[config.mk]
export PLATFORM = ihp-sg13g2
export DESIGN_NAME = contador
export DESIGN_NICKNAME = d
export VERILOG_FILES = /design/src/rtl/contador_pkg.sv /design/src/rtl/edge_sync.sv /design/src/rtl/contador.sv
export SDC_FILE = /design/constraint.sdc
export NUM_CORES = 1
export LEC_CHECK = 0
export BUFFER_PORTS_ARGS = -buffer_cell sg13g2_buf_2
export CAP_MARGIN = 20
export CORE_AREA = 22 22 85 88
export CTS_CLUSTER_SIZE = 8
export DETAILED_ROUTE_END_ITERATION = 6
export DIE_AREA = 0 0 107 110
export SLEW_MARGIN = 20
export SYNTH_ARGS = -nofsm -noshare
export SYNTH_HDL_FRONTEND = slang
export SYNTH_SLANG_ARGS = --single-unit
export TNS_END_PERCENT = 100
[constraint.sdc]
create_clock -name clk -period 0.81 [get_ports clk]
set_input_delay 0.243 -clock clk [delete_from_list [all_inputs] [get_ports clk]]
set_output_delay 0.243 -clock clk [all_outputs]
set_load 0.02 [all_outputs]
[src/rtl/contador_pkg.sv]
// contador_pkg: shared default sizing for the contador counter.
package contador_pkg;
  localparam int DEFAULT_WIDTH       = 3;
  localparam int DEFAULT_SYNC_STAGES = 2;
endpackage

[src/rtl/edge_sync.sv]
// edge_sync: synchronizes an async level and emits a one-cycle pulse on its rising edge.
module edge_sync #(
  parameter int STAGES = 2
) (
  input  logic clk,
  input  logic rst,
  input  logic i_d,
  output logic o_pulse
);
  logic [STAGES-1:0] r_sync;
  logic              r_prev;
  always_ff @(posedge clk) begin
    if (rst) begin
      r_sync <= '0;
      r_prev <= 1'b0;
    end else begin
      r_sync <= {r_sync[STAGES-2:0], i_d};
      r_prev <= r_sync[STAGES-1];
    end
  end
  assign o_pulse = r_sync[STAGES-1] & ~r_prev;
endmodule

[src/rtl/contador.sv]
// contador: up/down counter driven by edges of two asynchronous command levels.
module contador
  import contador_pkg::*;
#(
  parameter int WIDTH       = DEFAULT_WIDTH,
  parameter int SYNC_STAGES = DEFAULT_SYNC_STAGES
) (
  input  logic             clk,
  input  logic             reset,
  input  logic             sum,
  input  logic             res,
  output logic [WIDTH-1:0] count
);
  logic             w_inc;
  logic             w_dec;
  logic [WIDTH-1:0] w_next;
  logic [WIDTH-1:0] r_count;
  edge_sync #(.STAGES(SYNC_STAGES)) u_sum (.clk(clk), .rst(reset), .i_d(sum), .o_pulse(w_inc));
  edge_sync #(.STAGES(SYNC_STAGES)) u_res (.clk(clk), .rst(reset), .i_d(res), .o_pulse(w_dec));
  // simultaneous inc and dec cancel out and hold
  always_comb w_next = (w_inc ^ w_dec) ? (w_inc ? r_count + 1'b1 : r_count - 1'b1) : r_count;
  always_ff @(posedge clk) r_count <= reset ? '0 : w_next;
  assign count = r_count;
endmodule

==> out/metrics.cfg, run 1 <==
[run_status]
status = complete, no violations

[power_and_ir_drop]
finalPower_mw = 0.896
power.density_nw_per_um2 = 978
p_leak_nw = 197
vdd_ir_drop_max_v = 0.00744

[worst_setup_path]
critical_path_required_ns = 0.86
crit_chain = nand2b_2, or4_1, a21o_1, a21oi_2
crit_fanout = 4
cp.arrival_ns = 0.85
crit_slowest_cell = or4_1
timing_worst_setup_path_type = flip-flop to flip-flop
cp_num_buf_inv = 0
crit_path_end_kind = flip-flop
startpoint_type = flip-flop
critPathTopFamily = simple AND/OR/NAND/NOR gates
r2r.worst_path.cells = 4
slowest_delay_ns = 0.22
cp_num_cells = 4

[floorplanning]
start_util = 0.172
tap_cells = 0
dieArea_um2 = 11800
dieHeight_um = 110
ios = 7
core_um2 = 4040
die_x_um = 107
rows = 17

[timing]
fin_skew_ns = 0.00418
rsz0062_at_grt = yes
setup_viol = 0
min_period_over_period = 0.995
slew_viol_final = 0
drv_fanout = 0
hold_slack_ns = 0.227
setup_tns_ns = 0
worstMarginPinSlew_ns = 0.106
fmax_ghz = 1.24
period_needed_ns = 0.806
finalHoldViolations = 0
slew_headroom = 0.958

[worst_hold_path]
worstHoldPathCells = 2
hp-class = input pin to flip-flop

[detailed_routing]
finalWirelength_um = 964
drtIter0Drc = 35
routedWlPerCell_um = 16.6
wl_metal2_um = 432
metal3_length_um = 532
vias_per_cell = 4.64
top_layer = Metal3
antenna_left = 0
vias = 269
dr.pass1.iters = 2
drcViolationCount = 0
wl_metal4_um = 0

[yosys]
synth-simple-area-share = 0.227
synth-seq-area-share = 0.633
yosysWarningCount = 1
synth_most_common_cell = dfrbpq_1
netlist_instances = 33
synth_flop_cell = dfrbpq_1
synth_top_area_cell = dfrbpq_1
avgSynthCellArea_um2 = 21.1
synth.area.top_cells = dfrbpq_1, nor2b_1, xnor2_1
muxShareOfSynthArea = 0.0260
synth.distinct_cells = 17
netlist_top_cells_count = dfrbpq_1, nor2b_1, nor2_1, xnor2_1
netlist.area_leader.share = 0.633
synth_compound_area_frac = 0.0521
synth-xor-area-share = 0.0417
synth_comb_area_leader = simple AND/OR/NAND/NOR gates
syn_area_um2 = 697
synth_seq_cells = 9

[cts]
clock_sinks = 9
path_clk_slew_ns = 0.06
cts_root_buf = buf_2
cts_tree = done
cts_buffers = 3
clock_path_buffers = 2
cts_hold_buf = 0
htreeDepth = 1
clk_latency_ns = 0.16

[global_route]
grt_max_degree = 8
first_global_vias = 301
grt_usage = 0.0141
grt-ovfl-total = 0
antenna_found_initial = 0
grt_first_pass_wirelength_um = 1610

[layout]
fillers = 296
final_cell_area_um2 = 916
n_antenna_cell = 0
layout-drive-gt1-share = 0.293
fin_util = 0.227
finalNetCount = 63
area_delta_synth_final_pct = 31.5

[place]
port_buffers = 6
post-dp-hpwl_um = 678
gp_congestion = 0.488
placed_cell_area_um2 = 816

[run]
timing.max_cap.violations = 0

## cell families (layout without fill, tap and decap cells)
| kind of cell | Yosys count | after routing |
|---|---|---|
| and+or+nand+nor | 16 | 16 |
| DFF | 9 | 9 |
| AOI/OAI and AO/OA | 3 | 3 |
| xor gates and xnor gates | 2 | 2 |
| other | 1 | 9 |
| muxes | 1 | 1 |
| buffers and inverters | 1 | 18 |
## registers in the layout, summed over array words and instances (netlist names)
register      cells
u_sum.r_sync      2
u_res.r_prev      1
count             3
u_sum.r_prev      1
u_res.r_sync      2
## layout make-up
type | count | area [um2] | share of cell area
clock inverter | 1 | 5.44 | 0.00594
timing repair buffer | 14 | 132 | 0.145
tie | 9 | 65.3 | 0.0713
sequential | 9 | 445 | 0.485
clock buffer | 3 | 27.2 | 0.0297
multi-input combinational | 22 | 241 | 0.263
## through the flow
step | instances | setup slack [ns]
floorplan | 41 | 0.0325
global placement | 48 | 0.0136
detailed placement | 48 | 0.00628
CTS | 55 | 0.0101
global route | 58 | -0.0558
finish | 58 | 0.00399
## final timing paths
| path | endpoint | slack (ns) | startpoint |
|---|---|---|---|
| min reg2reg | u_res.r_sync[1] | 0.26 | u_res.r_sync[0] |
| max reg2reg | count[2] | 0.004 | u_res.r_prev |
| min | u_res.r_sync[0] | 0.23 | res |
| max | count[2] | 0.004 | u_res.r_prev |
## cell usage in the layout (no fill, tap or decap), types with 2 or more instances in the layout
cell / instances
dfrbpq_2: 2
tiehi: 9
nor2_1: 2
buf_1: 5
dfrbpq_1: 7
nor2b_1: 7
buf_2: 11
xnor2_1: 2
## worst register-to-register path, stage delays in order (launching register included)
cell and delay (ns):
dfrbpq_1 0.18, nand2b_2 0.12, or4_1 0.22, a21o_1 0.12, a21oi_2 0.05
## what timing repair did
item	4_1_cts	5_1_grt
setup endpoints to repair	2	5
setup buffers	3	3
gates resized for setup	1	4
pin swaps	1	6
## layer usage
layer,track usage,vias to the layer above
Metal4,0,0
Metal5,0,-
Metal1,-,156
Metal3,0.0315,0
Metal2,0.0237,113
## power by group
part / switching, mW / total, mW / internal [mW]
combinational: 0.0371 / 0.0841 / 0.0469
sequential: 0.00715 / 0.634 / 0.627
clock: 0.101 / 0.178 / 0.0773
total: 0.145 / 0.896 / 0.751
No activity file was read; power rests on OpenSTA's default activity.
==> run 2, diff against run 1 <==
- SYNTH_HIERARCHICAL: not set -> 1
==> out/metrics.cfg, run 2 <==
[global_route]
grt_first_pass_wirelength_um = 1430  ; was 1610 um
grt-ovfl-total = 0  ; unchanged
first_global_vias = 226  ; was 301
grt_max_degree = 9  ; was 8
antenna_found_initial = 0  ; unchanged
grt_usage = 0.0128  ; was 0.0141

[layout]
largest_register_ffs = 3  ; unchanged
final_cell_area_um2 = 864  ; was 916 um2
finalNetCount = 58  ; was 63
layout-drive-gt1-share = 0.245  ; was 0.293
mostFrequentLayoutCells = buf_2, dfrbpq_1, tiehi  ; was buf_2, tiehi, nor2b_1, dfrbpq_1, buf_1
n_antenna_cell = 0  ; unchanged
fillers = 304  ; was 296
area_delta_synth_final_pct = 20.2  ; was 31.5%

[run_status]
status = complete, no violations  ; unchanged

[yosys]
synth.area.top_cells = dfrbpq_1, nor2b_1, mux2_1  ; was dfrbpq_1, nor2b_1, xnor2_1
syn_area_um2 = 719  ; was 697 um2
avgSynthCellArea_um2 = 20.5  ; was 21.1 um2
yosysWarningCount = 5  ; was 1
synth_top_area_cell = dfrbpq_1  ; unchanged
synth_seq_cells = 9  ; unchanged
synth_most_common_cell = dfrbpq_1  ; unchanged
synth.distinct_cells = 10  ; was 17
netlist_instances = 35  ; was 33
netlist_top_cells_count = dfrbpq_1, nor2b_1, nor2_1, nor2b_2  ; was dfrbpq_1, nor2b_1, nor2_1, xnor2_1
synth-seq-area-share = 0.614  ; was 0.633
synth_flop_cell = dfrbpq_1  ; unchanged
netlist.area_leader.share = 0.614  ; was 0.633

[worst_hold_path]
min-delay-start = res  ; unchanged
hp-class = input pin to flip-flop  ; unchanged

[timing]
rsz0062_at_grt = yes  ; unchanged
slew_viol_final = 0  ; unchanged
worstMarginPinSlew_ns = 0.0936  ; was 0.106 ns
hold_slack_ns = 0.230  ; was 0.227 ns
min_period_over_period = 0.990  ; was 0.995
slew_headroom = 0.963  ; was 0.958
fin_skew_ns = 0.00190  ; was 0.00418 ns
setup_viol = 0  ; unchanged
drv_fanout = 0  ; unchanged
setup_tns_ns = 0  ; unchanged
period_needed_ns = 0.802  ; was 0.806 ns
finalHoldViolations = 0  ; unchanged
fmax_ghz = 1.25  ; was 1.24 GHz

[power_and_ir_drop]
power.density_nw_per_um2 = 1010  ; was 978 nW/um2
finalPower_mw = 0.876  ; was 0.896 mW
vdd_ir_drop_max_v = 0.00490  ; was 0.00744 V
p_leak_nw = 197  ; about the same

[floorplanning]
die_x_um = 107  ; unchanged
rows = 17  ; unchanged
ios = 7  ; unchanged
tap_cells = 0  ; unchanged
dieHeight_um = 110  ; unchanged
dieArea_um2 = 11800  ; unchanged
core_um2 = 4040  ; unchanged
start_util = 0.178  ; was 0.172

[place]
port_buffers = 6  ; unchanged
post-dp-hpwl_um = 709  ; was 678 um
placed_cell_area_um2 = 831  ; was 816 um2
gp_congestion = 0.489  ; was 0.488

[detailed_routing]
vias_per_cell = 4.26  ; was 4.64
finalWirelength_um = 899  ; was 964 um
routedWlPerCell_um = 17.0  ; was 16.6 um
dr.pass1.iters = 2  ; unchanged
vias = 226  ; was 269
drtIter0Drc = 21  ; was 35
antenna_left = 0  ; unchanged
drcViolationCount = 0  ; unchanged

[cts]
clock_sinks = 9  ; unchanged
cts_root_buf = buf_2  ; unchanged
clock_path_buffers = 2  ; unchanged
cts_setup_buffers = 0  ; was 3
cts_buffers = 3  ; unchanged
path_clk_slew_ns = 0.06  ; about the same
htreeDepth = 1  ; unchanged
clk_latency_ns = 0.16  ; about the same
cts_tree = done  ; unchanged

[worst_setup_path]
crit_fanout = 3  ; was 4
crit_slowest_cell = dfrbpq_1  ; was or4_1
crit_path_end_kind = flip-flop  ; unchanged
critical_path_required_ns = 0.86  ; about the same
crit_start = u_sum/r_sync[1]  ; was u_res.r_prev
timing_worst_setup_path_type = flip-flop to flip-flop  ; unchanged
cp_common_cell = mux2_1
slowest_delay_ns = 0.19  ; was 0.22 ns
r2r_start = u_sum/r_sync[1]  ; was u_res.r_prev
cp.arrival_ns = 0.85  ; about the same
startpoint_type = flip-flop  ; unchanged
crit_chain = nor2b_2, and2_1, mux2_1, mux2_1  ; was nand2b_2, or4_1, a21o_1, a21oi_2

[run]
timing.max_cap.violations = 0  ; unchanged

==> run 2: where the power goes <==
| group | switching [mW] | total (mW) | internal (mW) |
|---|---|---|---|
| clock | 0.0956 | 0.173 | 0.0773 |
| sequential | 0.00866 | 0.634 | 0.625 |
| combinational | 0.0314 | 0.0691 | 0.0377 |
==> run 2: what timing repair did <==
action                     4_1_cts  5_1_grt
setup endpoints to repair        0        2
resized for setup                0        0
hold buffers                     0        0
==> run 2: kinds of logic (layout without fill, tap and decap cells) <==
family	Yosys count	after routing	share of synthesized area
xor+xnor	2	2	0.0404
mux	3	3	0.0758
simple gates	17	17	0.225
buf+inv	0	12	0
compound gates	1	1	0.0151
other cells	3	9	0.0303
flops	9	9	0.614
==> run 2: layer usage <==
metal   up-vias  track usage  wire, um
Metal5        -            0         0
Metal4        0            0         0
Metal3        0       0.0258       450
Metal2       82       0.0249       449
Metal1      144            -         -
==> run 2: through the flow <==
step                       util  worst slack, ns  std cells
after floorplan               -           0.0559         41
after global placement    0.206           0.0396         49
after detailed placement  0.206           0.0172         49
after CTS                 0.214          0.00226         53
after global routing      0.214          -0.0320         53
final                     0.214          0.00849         53
==> run 2: worst paths after layout <==
kind / slack, ns / cells after the start / endpoint
hold reg to reg: 0.27 / 1 / u_sum/r_sync[1]
setup / recovery: 0.008 / 4 / count[1]
hold / removal: 0.23 / 2 / u_res/r_sync[0]
setup reg to reg: 0.008 / 4 / count[1]
==> run 2: area by class of cell <==
| class | count | area (um2) | share of cell area |
|---|---|---|---|
| flip-flops and latches | 9 | 441 | 0.511 |
| multi-input cells | 23 | 256 | 0.296 |
| repair buffers | 8 | 68.9 | 0.0798 |
| tie cells | 9 | 65.3 | 0.0756 |
| clock buffers | 3 | 27.2 | 0.0315 |
| clock inverters | 1 | 5.44 | 0.00630 |
==> run 2: critical path: cells and delay by family (launching register included) <==
kind,cells,cell delay (ns)
simple gates,2,0.24
mux,2,0.26
flops,1,0.19
